<file path="config.mk">
export PLATFORM = asap7
export DESIGN_NAME = apb_gpio_slave
export DESIGN_NICKNAME = d
export VERILOG_FILES = /design/src/rtl/apb_gpio_slave.sv
export SDC_FILE = /design/constraint.sdc
export NUM_CORES = 1
export LEC_CHECK = 0
export BUFFER_PORTS_ARGS = -buffer_cell BUFx2_ASAP7_75t_R
export CELL_PAD_IN_SITES_DETAIL_PLACEMENT = 2
export CELL_PAD_IN_SITES_GLOBAL_PLACEMENT = 2
export CORE_AREA = 1 1 15.6 15.8
export CORNER = BC
export DETAILED_ROUTE_END_ITERATION = 12
export DIE_AREA = 0 0 16.6 16.8
export PLACE_DENSITY = 0.88
export SKIP_LAST_GASP = 1
export SLEW_MARGIN = 25
export SYNTH_ARGS = -nofsm -noshare
export SYNTH_HDL_FRONTEND = slang
export SYNTH_SLANG_ARGS = --single-unit
export TNS_END_PERCENT = 30
</file>
<file path="constraint.sdc">
# times in ps, capacitances in fF
create_clock -name sys_clk -period 270 [get_ports sys_clk]
set_clock_uncertainty 5 [all_clocks]
set_input_delay 0 -clock sys_clk [delete_from_list [all_inputs] [get_ports sys_clk]]
set_output_delay 0 -clock sys_clk [all_outputs]
set_load 10 [all_outputs]
</file>
<file path="src/rtl/apb_gpio_slave.sv">
// APB3 slave front-end for GPIO_register: converts APB transfers into a
// single-cycle register strobe, decodes error responses and re-times the interrupt.
module apb_gpio_slave #(
    parameter logic [31:0] ADDR_LAST = 32'h24,
    parameter int          RD_WAIT   = 1
) (
    input  logic        sys_clk,
    input  logic        sys_rst,
    input  logic        psel,
    input  logic        penable,
    input  logic        pwrite,
    input  logic [31:0] paddr,
    input  logic [31:0] pwdata,
    output logic [31:0] prdata,
    output logic        pready,
    output logic        pslverr,
    output logic        gpio_we,
    output logic [31:0] gpio_addr,
    output logic [31:0] gpio_dat_i,
    input  logic [31:0] gpio_dat_o,
    input  logic        gpio_inta_o,
    output logic        irq_o
);

    typedef enum logic [1:0] {IDLE, WRITE, READ, DONE} state_t;

    state_t      state_q, state_d;
    logic [2:0]  cnt_q, cnt_d;
    logic [31:0] prdata_q, prdata_d;
    logic [31:0] gpio_addr_q, gpio_addr_d;
    logic [31:0] gpio_dat_i_q, gpio_dat_i_d;
    logic        pready_q, pready_d;
    logic        pslverr_q, pslverr_d;
    logic        gpio_we_q, gpio_we_d;
    logic        irq_meta_q, irq_meta_d;
    logic        irq_q, irq_d;

    logic        setup;
    logic        addr_err;

    assign setup    = psel & ~penable;
    // RGPIO_IN at offset 0x00 is read-only, so a write there is an error.
    assign addr_err = (paddr > ADDR_LAST) | (paddr[1:0] != 2'b00) |
                      (pwrite & (paddr == 32'h0));

    always_comb begin
        state_d      = state_q;
        cnt_d        = cnt_q;
        prdata_d     = prdata_q;
        gpio_addr_d  = gpio_addr_q;
        gpio_dat_i_d = gpio_dat_i_q;
        pready_d     = 1'b0;
        pslverr_d    = 1'b0;
        gpio_we_d    = 1'b0;

        case (state_q)
            IDLE: begin
                if (setup) begin
                    gpio_addr_d = paddr;
                    if (pwrite) begin
                        gpio_dat_i_d = pwdata;
                    end
                    if (addr_err) begin
                        state_d   = DONE;
                        pready_d  = 1'b1;
                        pslverr_d = 1'b1;
                        prdata_d  = 32'h0;
                    end else if (pwrite) begin
                        state_d   = WRITE;
                        gpio_we_d = 1'b1;
                        pready_d  = 1'b1;
                    end else begin
                        state_d = READ;
                        cnt_d   = 3'(RD_WAIT);
                    end
                end
            end
            WRITE: begin
                state_d = IDLE;
            end
            READ: begin
                // Abort takes priority so a dropped psel never sees pready.
                if (!psel) begin
                    state_d = IDLE;
                    cnt_d   = 3'd0;
                end else if (cnt_q <= 3'd1) begin
                    state_d  = IDLE;
                    cnt_d    = 3'd0;
                    prdata_d = gpio_dat_o;
                    pready_d = 1'b1;
                end else begin
                    cnt_d = cnt_q - 3'd1;
                end
            end
            DONE: begin
                state_d = IDLE;
            end
            default: begin
                state_d = IDLE;
            end
        endcase
    end

    always_ff @(posedge sys_clk or negedge sys_rst) begin
        if (!sys_rst) begin
            state_q      <= IDLE;
            cnt_q        <= 3'd0;
            prdata_q     <= 32'h0;
            gpio_addr_q  <= 32'h0;
            gpio_dat_i_q <= 32'h0;
            pready_q     <= 1'b0;
            pslverr_q    <= 1'b0;
            gpio_we_q    <= 1'b0;
        end else begin
            state_q      <= state_d;
            cnt_q        <= cnt_d;
            prdata_q     <= prdata_d;
            gpio_addr_q  <= gpio_addr_d;
            gpio_dat_i_q <= gpio_dat_i_d;
            pready_q     <= pready_d;
            pslverr_q    <= pslverr_d;
            gpio_we_q    <= gpio_we_d;
        end
    end

    always_comb begin
        irq_meta_d = gpio_inta_o;
        irq_d      = irq_meta_q;
    end

    always_ff @(posedge sys_clk or negedge sys_rst) begin
        if (!sys_rst) begin
            irq_meta_q <= 1'b0;
            irq_q      <= 1'b0;
        end else begin
            irq_meta_q <= irq_meta_d;
            irq_q      <= irq_d;
        end
    end

    assign prdata     = prdata_q;
    assign pready     = pready_q;
    assign pslverr    = pslverr_q;
    assign gpio_we    = gpio_we_q;
    assign gpio_addr  = gpio_addr_q;
    assign gpio_dat_i = gpio_dat_i_q;
    assign irq_o      = irq_q;

endmodule

</file>
==> results of run 1 <==
-- layer usage --
| metal | vias up | wire [um] |
|---|---|---|
| M1 | 2664 | - |
| M2 | 4236 | 1110 |
| M3 | 563 | 1910 |
| M4 | 138 | 270 |
| M5 | 0 | 123 |
| M6 | 0 | 0 |
| M7 | - | 0 |
-- power groups by stage --
stage | combinational [mW] | sequential (mW) | clock (mW)
finish | 1.09 | 0.675 | 0.362
global route | 1.11 | 0.679 | 0.378
CTS | 0.976 | 0.661 | 0.353
detailed placement | 0.883 | 0.676 | 0
global placement | 0.874 | 0.673 | 0
floorplan | 0.641 | 0.655 | 0
-- cell usage after synthesis --
| cell | n |
|---|---|
| DFFASRHQNx1 | 106 |
| AO221x1 | 1 |
| AOI21x1 | 1 |
| OR4x1 | 5 |
| OR3x2 | 1 |
| NOR2x1 | 1 |
| TIEHIx1 | 1 |
| BUFx2 | 22 |
| OA21x2 | 6 |
| AND4x1 | 1 |
| INVx2 | 1 |
| OR3x1 | 1 |
| AO21x1 | 65 |
| AO31x2 | 1 |
| AOI22x1 | 1 |
| BUFx6f | 5 |
| OR5x1 | 4 |
| INVx1 | 109 |
| OAI22x1 | 1 |
| NAND2x1 | 4 |
| AOI211x1 | 1 |
| AND2x6 | 1 |
| OA22x2 | 1 |
| AO32x1 | 4 |
| OR2x2 | 1 |
| AND2x2 | 34 |
| AND3x1 | 34 |
| AO32x2 | 30 |
-- layout by cell type (no fill, tap or decap), types with 2 or more instances in the layout --
cell	count
INVx1	109
OR4x1	5
AO32x1	4
AND2x2	34
DFFASRHQNx1	106
AND3x1	34
BUFx6f	2
TIEHIx1	106
BUFx3	8
AO32x2	30
AO21x1	65
BUFx12	2
OR5x1	4
OA21x2	6
BUFx4	9
BUFx2	566
NAND2x1	4
-- how the worst min path moves through the flow --
stage                      startpoint              to  slack (ps)  depth (start not counted)
after global routing       pwdata[28]  gpio_dat_i[28]          -2                          6
after CTS                  pwdata[28]  gpio_dat_i[28]         -37                          3
after detailed placement  gpio_inta_o           irq_d          -4                          1
after global placement    gpio_inta_o           irq_d          -4                          1
final                         sys_rst      prdata[17]          -2                          5
after floorplan               sys_rst        cnt_q[0]         -22                          0
-- metrics by stage --
stage | setup WS, ps | hold WS, ps
6_report | 18.2 | -1.68
5_1_grt | 13.3 | -1.98
4_1_cts | 31.4 | -37.3
3_5_place_dp | 47.7 | -3.67
3_3_place_gp | 55.3 | -3.67
2_1_floorplan | 70.8 | -21.9
-- registers in the layout, summed over array words and instances (netlist names) --
register / count
irq_o: 1
prdata: 32
gpio_addr: 32
pready: 1
cnt_q: 3
state_q: 2
gpio_we: 1
pslverr: 1
gpio_dat_i: 32
irq_d: 1
-- logic make-up (layout without fill, tap and decap cells) --
| group | count (synthesis) | count (layout) | share of synthesized area |
|---|---|---|---|
| other cells | 1 | 106 | 0.000652 |
| flops | 106 | 106 | 0.599 |
| compound gates | 112 | 112 | 0.176 |
| buf+inv | 137 | 701 | 0.107 |
| simple gates | 87 | 87 | 0.118 |
-- layout make-up --
class	instances	area [um2]	share of cell area
well taps	108	3.15	0.0270
clock inverters	4	0.583	0.00500
repair buffers	576	42.3	0.362
inverters	110	4.83	0.0413
flip-flops and latches	106	40.2	0.344
tie cells	106	4.64	0.0397
clock buffers	11	1.39	0.0119
multi-input cells	199	19.7	0.169
-- critical path: stages, from the launching register on --
cell and delay, ps:
DFFASRHQNx1 59, INVx1 15, OR4x1 36, AO32x1 28, AO31x2 37, AO32x2 42
BUFx2 15
-- repair_timing --
| item | in CTS | in global routing |
|---|---|---|
| endpoints found under the setup margin | 0 | 0 |
| endpoints found under the hold margin | 140 | 89 |
| hold buffers | 173 | 192 |
| gates resized for setup | 0 | 0 |
==> metrics.yaml, run 1 <==
setup_path:
  crit_arrival_ps: 296
  rr_startpoint: "state_q[0]"
  cp-end-kind: "register"
  cp-startpoint: "state_q[0]"
  rr_endpoint: "prdata[22]"
  crit_end: "prdata[22]"
  path_class: "register to register"
  worstSetupStartpointType: "register"
  worstPathMaxFanout: 32
  worstPathRequired_ps: 314
  r2r_slack_ps: 18
  r2r_cells: 6
place:
  gp_congestion: 0.553
  placed_area_um2: 88.2
  place_inst: 840
  hpwlAfterDp_um: 1460
  portBuffers: 201
synth:
  ys_seq_area_frac: 0.599
  ys_top_cells_by_area: "DFFASRHQNx1, AO21x1, INVx1"
  synth_top_cell_by_area: "DFFASRHQNx1"
  netlist_instances: 443
  ys_ff_latch: 106
  syn_area_per_cell_um2: 0.151
  synthesis.area_um2: 67.1
  ys_types: 28
  yosysWarnings: 1
  yosysTopAreaCellShare: 0.599
power:
  intPower_mw: 1.13
  comb_power_share: 0.512
  irDropWorstVdd_mv: 5.31
  pwr-share-seq: 0.318
  clockPowerShare: 0.170
  p_per_area_mw_per_mm2: 18200
  switchingPower_mw: 0.991
  leakage_nw: 56.1
  p_sw_frac: 0.467
  p_total_mw: 2.12
cts:
  clk_latency_ps: 53
  clock-root-buffer: "BUFx4"
  clkTransAtPathRegs_ps: 28
  cts_tree: "built"
  cts_buffer_depth: 2
  cts.sink_count: 106
  numCtsBuffers: 9
  htreeDepth: 3
  post_cts.repair.setup_buffers: 0
timing:
  rsz0062_at_grt: "no"
  max_slew.worst_pin.slew_ps: 137
  relSlewSlack: 0.571
  holdWs_ps: -1.68
  drv_slew: 0
  setup_tns_ps: 0
  period_share: 0.932
  period_minus_slack_ps: 252
  fmax_mhz: 3970
  setup_viol: 0
  hold_viol: 2
run:
  maxCapViolCount: 0
global_route:
  busiest_layer: "M3"
  use_m4: 0.0470
  gr-usage-m3: 0.248
  grt_max_degree: 37
  gr-usage-m2: 0.210
  grtUsageTotal: 0.111
  grt_overflow: 0
  grt_pass1_vias: 6549
  grt_pass1_wl_um: 3840
final_layout:
  utilization: 0.551
  syn_to_final_growth_pct: 74.0
  final_layout_size_suffix_gt1_frac: 0.600
  n_antenna_cell: 0
  layout.nets: 1210
  n_fill_cell: 1663
  layout.cells.non_filler: 1220
  final_area_um2: 117
route:
  wl_per_cell_um: 2.79
  num_vias: 7601
  viasPerCell: 6.23
  dr.pass1.iters: 3
  antenna_left: 0
  wl_um: 3410
  route.detailed.drc: 0
  drt_iter0_markers: 212
die:
  chipWidth_um: 16.6
  dieArea_um2: 279
  rows: 54
  initial_core_util: 0.317
  io_pins: 202
  core_um2: 212
  die_h_um: 16.8
outcome:
  outcome: "complete, but fails checks"
  violations: "hold timing"
min_path:
  hold_class: "input port to async pin"
No activity file was read; power rests on OpenSTA's default activity.
==> run 2, diff against run 1 <==
Settings changed: ABC_AREA set to 1, BUFFER_PORTS_ARGS -buffer_cell BUFx2_ASAP7_75t_R to not set, CORE_AREA 1 1 15.6 15.8 to 1 1 15.2 15.4, DIE_AREA 0 0 16.6 16.8 to 0 0 16.2 16.4, DONT_BUFFER_PORTS set to 1, PLACE_DENSITY 0.88 to 0.87.
==> metrics.yaml, run 2 <==
synth:
  yosysTopAreaCellShare: 0.523  # -0.0757
  synth_commonest_cells: "INVx1, DFFASRHQNx1, NAND2x1, AO21x1, NOR2x1"
  ys_top_cells_by_area: "DFFASRHQNx1, NAND2x1, AO21x1"
  synthAdderAreaFrac: 0  # unchanged
  synth_xor_area_frac: 0.00209  # +0.00209
  synth_top_cell_by_area: "DFFASRHQNx1"
  yosysMostFrequentCell: "INVx1"
  syn_area_per_cell_um2: 0.135  # -11%
  ys_types: 19  # -32%
  synth_comb_area_leader: "simple AND/OR/NAND/NOR gates"
  ys_seq_area_frac: 0.523  # -0.0757
  synth_compound_area_frac: 0.139  # -0.0370
  synthesis.area_um2: 76.8  # +14%
  netlist_instances: 568  # +28%
  synth_ff_type: "DFFASRHQNx1"
  synth-simple-area-share: 0.236  # +0.119
  ys_ff_latch: 106  # unchanged
  async_reset_ff_frac: 1.00  # unchanged
  yosysWarnings: 1  # unchanged
place:
  placed_area_um2: 83.7  # -5.1%
  portBuffers: 0  # -100%
  gp_congestion: 0.547  # -1.1%
  place_inst: 763  # -9.2%
  hpwlAfterDp_um: 1410  # -3.4%
  dp_slack_ps: 51.3  # +3.52 ps
timing:
  setup_tns_ps: 0  # unchanged
  setup_viol: 0  # unchanged
  fmax_mhz: 3890  # -2.0%
  relSlewSlack: -0.0388  # -0.610
  rsz0062_at_grt: "no"
  holdWs_ps: -35.9  # -34.2 ps
  hold_viol: 51  # +49
  period_minus_slack_ps: 257  # +5.18 ps
  setup_slack_ps: 13.1  # -5.18 ps
  drv_slew: 15  # +15
  max_slew.worst_pin.slew_ps: 332  # +195 ps
  period_share: 0.952  # +0.0192
setup_path:
  worst-path-buf-inv: 5  # +3
  path_class: "register to register"
  crit_arrival_ps: 292  # -3 ps
  crit_family: "buffers and inverters"
  worstPathMaxFanout: 32  # unchanged
  cp-end-kind: "register"
  cp_cell_sequence: "INVx2 -> NOR2x1 -> INVx1 -> AOI21x1 -> AO21x1 -> AOI21x1 -> BUFx6f -> NAND2x1 -> BUFx2 -> NAND2x1 -> BUFx2"
  cp_slowest_cell: "DFFASRHQNx1"
  worstSetupStartpointType: "register"
  cp_slowest_stage_delay_ps: 53  # -6 ps
  worstPathRequired_ps: 305  # -9 ps
route:
  dr.pass1.iters: 3  # unchanged
  wl_per_cell_um: 2.71  # -2.9%
  drt-m2-wl_um: 915  # -17%
  route.detailed.drc: 0  # unchanged
  antenna_left: 0  # unchanged
  route.m3.wl_um: 1630  # -14%
  wl_um: 3050  # -10%
  wl_m4_um: 336  # +24%
  num_vias: 7129  # -6.2%
  drt_iter0_markers: 181  # -15%
  viasPerCell: 6.33  # +1.6%
final_layout:
  syn_to_final_growth_pct: 44.4
  utilization: 0.548  # -0.00318
  layout_common_cells: "BUFx2, INVx1, DFFASRHQNx1, TIEHIx1, NAND2x1"
  final_common_cell: "BUFx2"
  final_area_um2: 111  # -5.0%
  final_layout_size_suffix_gt1_frac: 0.402  # -0.198
  n_antenna_cell: 0  # unchanged
  layout.cells.non_filler: 1126  # -7.7%
  layout.nets: 1117  # -7.7%
power:
  leakage_nw: 54.8  # -2.4%
  pwr-share-seq: 0.311  # -0.007
  clockPowerShare: 0.136  # -0.034
  p_per_area_mw_per_mm2: 23600  # +30%
  switchingPower_mw: 1.31  # +32%
  intPower_mw: 1.31  # +16%
  p_sw_frac: 0.498  # +0.0319
  comb_power_share: 0.553  # +0.041
  irDropWorstVdd_mv: 5.45  # +2.6%
  p_total_mw: 2.62  # +23%
cts:
  clock-root-buffer: "BUFx4"
  numCtsBuffers: 9  # unchanged
  post_cts.repair.setup_buffers: 0  # unchanged
  cts.sink_count: 106  # unchanged
  cts_tree: "built"
  clkTransAtPathRegs_ps: 26  # -2 ps
  htreeDepth: 3  # unchanged
  clk_latency_ps: 52  # about the same
  cts_buffer_depth: 2  # unchanged
  hold_buffers: 158  # -8.7%
outcome:
  outcome: "complete, but fails checks"
  violations: "hold timing, slew limit"
global_route:
  grt_overflow: 0  # unchanged
  grt_max_degree: 107  # +190%
  grt_pass1_wl_um: 3470  # -9.7%
  grtUsageTotal: 0.105  # -0.00566
  grt_pass1_vias: 6235  # -4.8%
die:
  dieArea_um2: 266  # -4.7%
  chipWidth_um: 16.2  # -2.4%
  rows: 53  # -1.9%
  initial_core_util: 0.379  # +0.0626
  die_h_um: 16.4  # -2.4%
  core_um2: 202  # -4.4%
  io_pins: 202  # unchanged
min_path:
  hold_class: "input port to register"
run:
  maxCapViolCount: 0  # unchanged
## run 2: cell families after synthesis
kind of cell | Yosys count
buffers and inverters | 148
flip-flops | 106
AND/OR/NAND/NOR | 203
other | 1
AO/OA/AOI/OAI | 109
XOR/XNOR | 1
## run 2: final timing paths
check,startpoint,endpoint,slack (ps),cells past startpoint
max in group asynchronous,sys_rst,prdata[6],162,5
worst min-delay path,gpio_inta_o,irq_d,-36,3
worst min register to register,irq_d,irq_o,28,1
worst max-delay path,state_q[0],prdata[8],13,11
worst max register to register,state_q[0],prdata[8],13,11
min in group asynchronous,sys_rst,prdata[29],-10,5
## run 2: metal layers
layer,track usage,up-vias,share of wire
M7,0,-,0
M6,0,0,0
M5,0.0369,0,0.054
M4,0.0477,137,0.11
M3,0.231,569,0.54
M2,0.197,3924,0.30
M1,-,2499,-
## run 2: tightest hold or removal path: cells and delay by family
kind                   cells  cell delay [ps]
buffers and inverters      3               35
## run 2: final cells by class
cell class	count	area, um2
tap	106	3.09
multi-input combinational	313	29.1
timing repair buffer	361	27.0
tie	106	4.64
clock buffer	12	1.40
inverter	118	5.18
sequential	106	40.2
clock inverter	4	0.394
fill	1533	91.5
## run 2: power groups by stage
| stage | Clock, mW | Combinational, mW | Sequential, mW |
|---|---|---|---|
| after CTS | 0.355 | 1.26 | 0.799 |
| after floorplan | 0 | 1.03 | 0.800 |
| after global placement | 0 | 1.08 | 0.808 |
| after detailed placement | 0 | 1.09 | 0.814 |
| after global routing | 0.372 | 1.49 | 0.821 |
| final | 0.357 | 1.45 | 0.815 |
==> run 3, diff against run 2 <==
Settings changed: ABC_CLOCK_PERIOD_IN_PS set to 270, CORE_AREA 1 1 15.2 15.4 to 1 1 11.8 19.9, DIE_AREA 0 0 16.2 16.4 to 0 0 12.8 20.9.
==> metrics.yaml, run 3 (synthesized netlist as in run 2, its figures left out) <==
outcome:
  outcome: "complete, but fails checks"
  violations: "hold timing"
timing:
  max_slew.worst_pin.slew_ps: 210  # -122 ps
  period_minus_slack_ps: 251  # -5.86 ps
  setup_viol: 0  # unchanged
  period_share: 0.930  # -0.0217
  relSlewSlack: 0.344  # +0.382
  drv_slew: 0  # -15
  holdWs_ps: -33.8  # +2.05 ps
  fmax_mhz: 3980  # +2.3%
  hold_viol: 43  # -16%
  rsz0062_at_grt: "no"
  setup_tns_ps: 0  # unchanged
cts:
  cts.sink_count: 106  # unchanged
  clkTransAtPathRegs_ps: 25  # about the same
  post_cts.repair.setup_buffers: 0  # unchanged
  numCtsBuffers: 9  # unchanged
  clock-root-buffer: "BUFx4"
  htreeDepth: 3  # unchanged
  cts_tree: "built"
  hold_buffers: 162  # +2.5%
  clk_latency_ps: 50  # -2 ps
  cts_buffer_depth: 2  # unchanged
setup_path:
  rr_startpoint: "state_q[0]"
  crit_arrival_ps: 286  # -7 ps
  worstPathMaxFanout: 32  # unchanged
  cp-end-kind: "register"
  r2r_cells: 11  # unchanged
  worstPathRequired_ps: 304  # about the same
  rr_endpoint: "prdata[2]"
  r2r_slack_ps: 19  # +6 ps
  cp_slowest_cell: "DFFASRHQNx1"
  path_class: "register to register"
  cp_slowest_stage_delay_ps: 50  # -3 ps
  cp_cell_sequence: "INVx2 -> NOR2x1 -> INVx1 -> AOI21x1 -> AO21x1 -> AOI21x1 -> BUFx6f -> NAND2x1 -> BUFx2 -> NAND2x1 -> BUFx2"
  worstSetupStartpointType: "register"
route:
  wl_um: 3330  # +9.1%
  num_vias: 7337  # +2.9%
  route.detailed.drc: 0  # unchanged
  wl_per_cell_um: 2.86  # +5.4%
  antenna_left: 0  # unchanged
  viasPerCell: 6.30  # -0.53%
  drt_iter0_markers: 203  # +12%
  dr.pass1.iters: 4  # +1
place:
  hpwlAfterDp_um: 1450  # +2.5%
  placed_area_um2: 84.1  # +0.56%
  portBuffers: 0  # unchanged
  gp_congestion: 0.571  # +4.3%
global_route:
  grtUsageTotal: 0.104  # -0.00119
  grt_overflow: 0  # unchanged
  grt_max_degree: 107  # unchanged
  grt_pass1_wl_um: 3460  # -0.49%
  grt_pass1_vias: 6230  # -0.080%
final_layout:
  final_layout_size_suffix_gt1_frac: 0.406  # +0.00408
  utilization: 0.561  # +0.0125
  final_area_um2: 112  # +1.1%
  layout_common_cells: "BUFx2, INVx1, DFFASRHQNx1, TIEHIx1, NAND2x1"
  layout.nets: 1124  # +0.63%
  final_common_cell: "BUFx2"
  n_antenna_cell: 0  # unchanged
  n_fill_cell: 1546  # +0.85%
  syn_to_final_growth_pct: 46.1
power:
  irDropWorstVdd_mv: 6.70  # +23%
  leakage_nw: 54.8  # about the same
  p_per_area_mw_per_mm2: 23600  # -0.15%
die:
  dieArea_um2: 268  # +0.69%
  io_pins: 202  # unchanged
  core_um2: 200  # -1.1%
  die_h_um: 20.9  # +27%
  initial_core_util: 0.384  # +0.00428
  chipWidth_um: 12.8  # -21%
  rows: 69  # +30%
min_path:
  worstHoldStart: "pwdata[9]"
  hold_end: "gpio_dat_i[9]"
  hold_depth: 3  # unchanged
  hold_class: "input port to register"
run:
  maxCapViolCount: 0  # unchanged
## run 3: layer usage
layer	GRT usage	vias up	wire [um]
M1	-	2513	-
M2	0.176	4106	929
M3	0.242	569	1940
M4	0.0412	149	291
M5	0.0425	0	169
M6	0	0	0
M7	0	-	0
## run 3: metrics by stage
step	setup WS (ps)	hold WS (ps)	power [mW]	cells
after floorplan	49.0	-21.9	1.83	673
after global placement	56.8	-14.9	1.88	791
after detailed placement	48.6	-14.9	1.90	791
after CTS	32.9	-60.7	2.41	969
after global routing	10.9	-36.0	2.70	1165
final	18.9	-33.8	2.65	1165
## run 3: final cells by class
cell class / count / area [um2] / area share
sequential: 106 / 40.2 / 0.358
multi-input combinational: 313 / 29.1 / 0.259
timing repair buffer: 368 / 27.4 / 0.244
inverter: 118 / 5.18 / 0.0461
tie: 106 / 4.64 / 0.0413
tap: 138 / 4.02 / 0.0359
clock buffer: 11 / 1.39 / 0.0123
clock inverter: 5 / 0.408 / 0.00364
## run 3: power by group
group | switching [mW] | internal (mW)
logic | 0.997 | 0.467
registers | 0.110 | 0.711
clock network | 0.219 | 0.142
total | 1.33 | 1.32
## run 3: worst max-delay path, delay by kind of cell (launching register included)
kind            cells  cell delay, ps
simple gates        3              36
flops               1              50
compound gates      3              43
buf+inv             5              89
## run 3: worst max-delay path by stage
stage	start	to	slack (ps)	depth (start not counted)
after floorplan	state_q[0]	prdata[0]	49	10
after global placement	state_q[0]	prdata[7]	57	8
after detailed placement	state_q[0]	prdata[19]	49	8
after CTS	state_q[0]	prdata[17]	33	9
after global routing	state_q[0]	prdata[2]	11	11
final	state_q[0]	prdata[2]	19	11
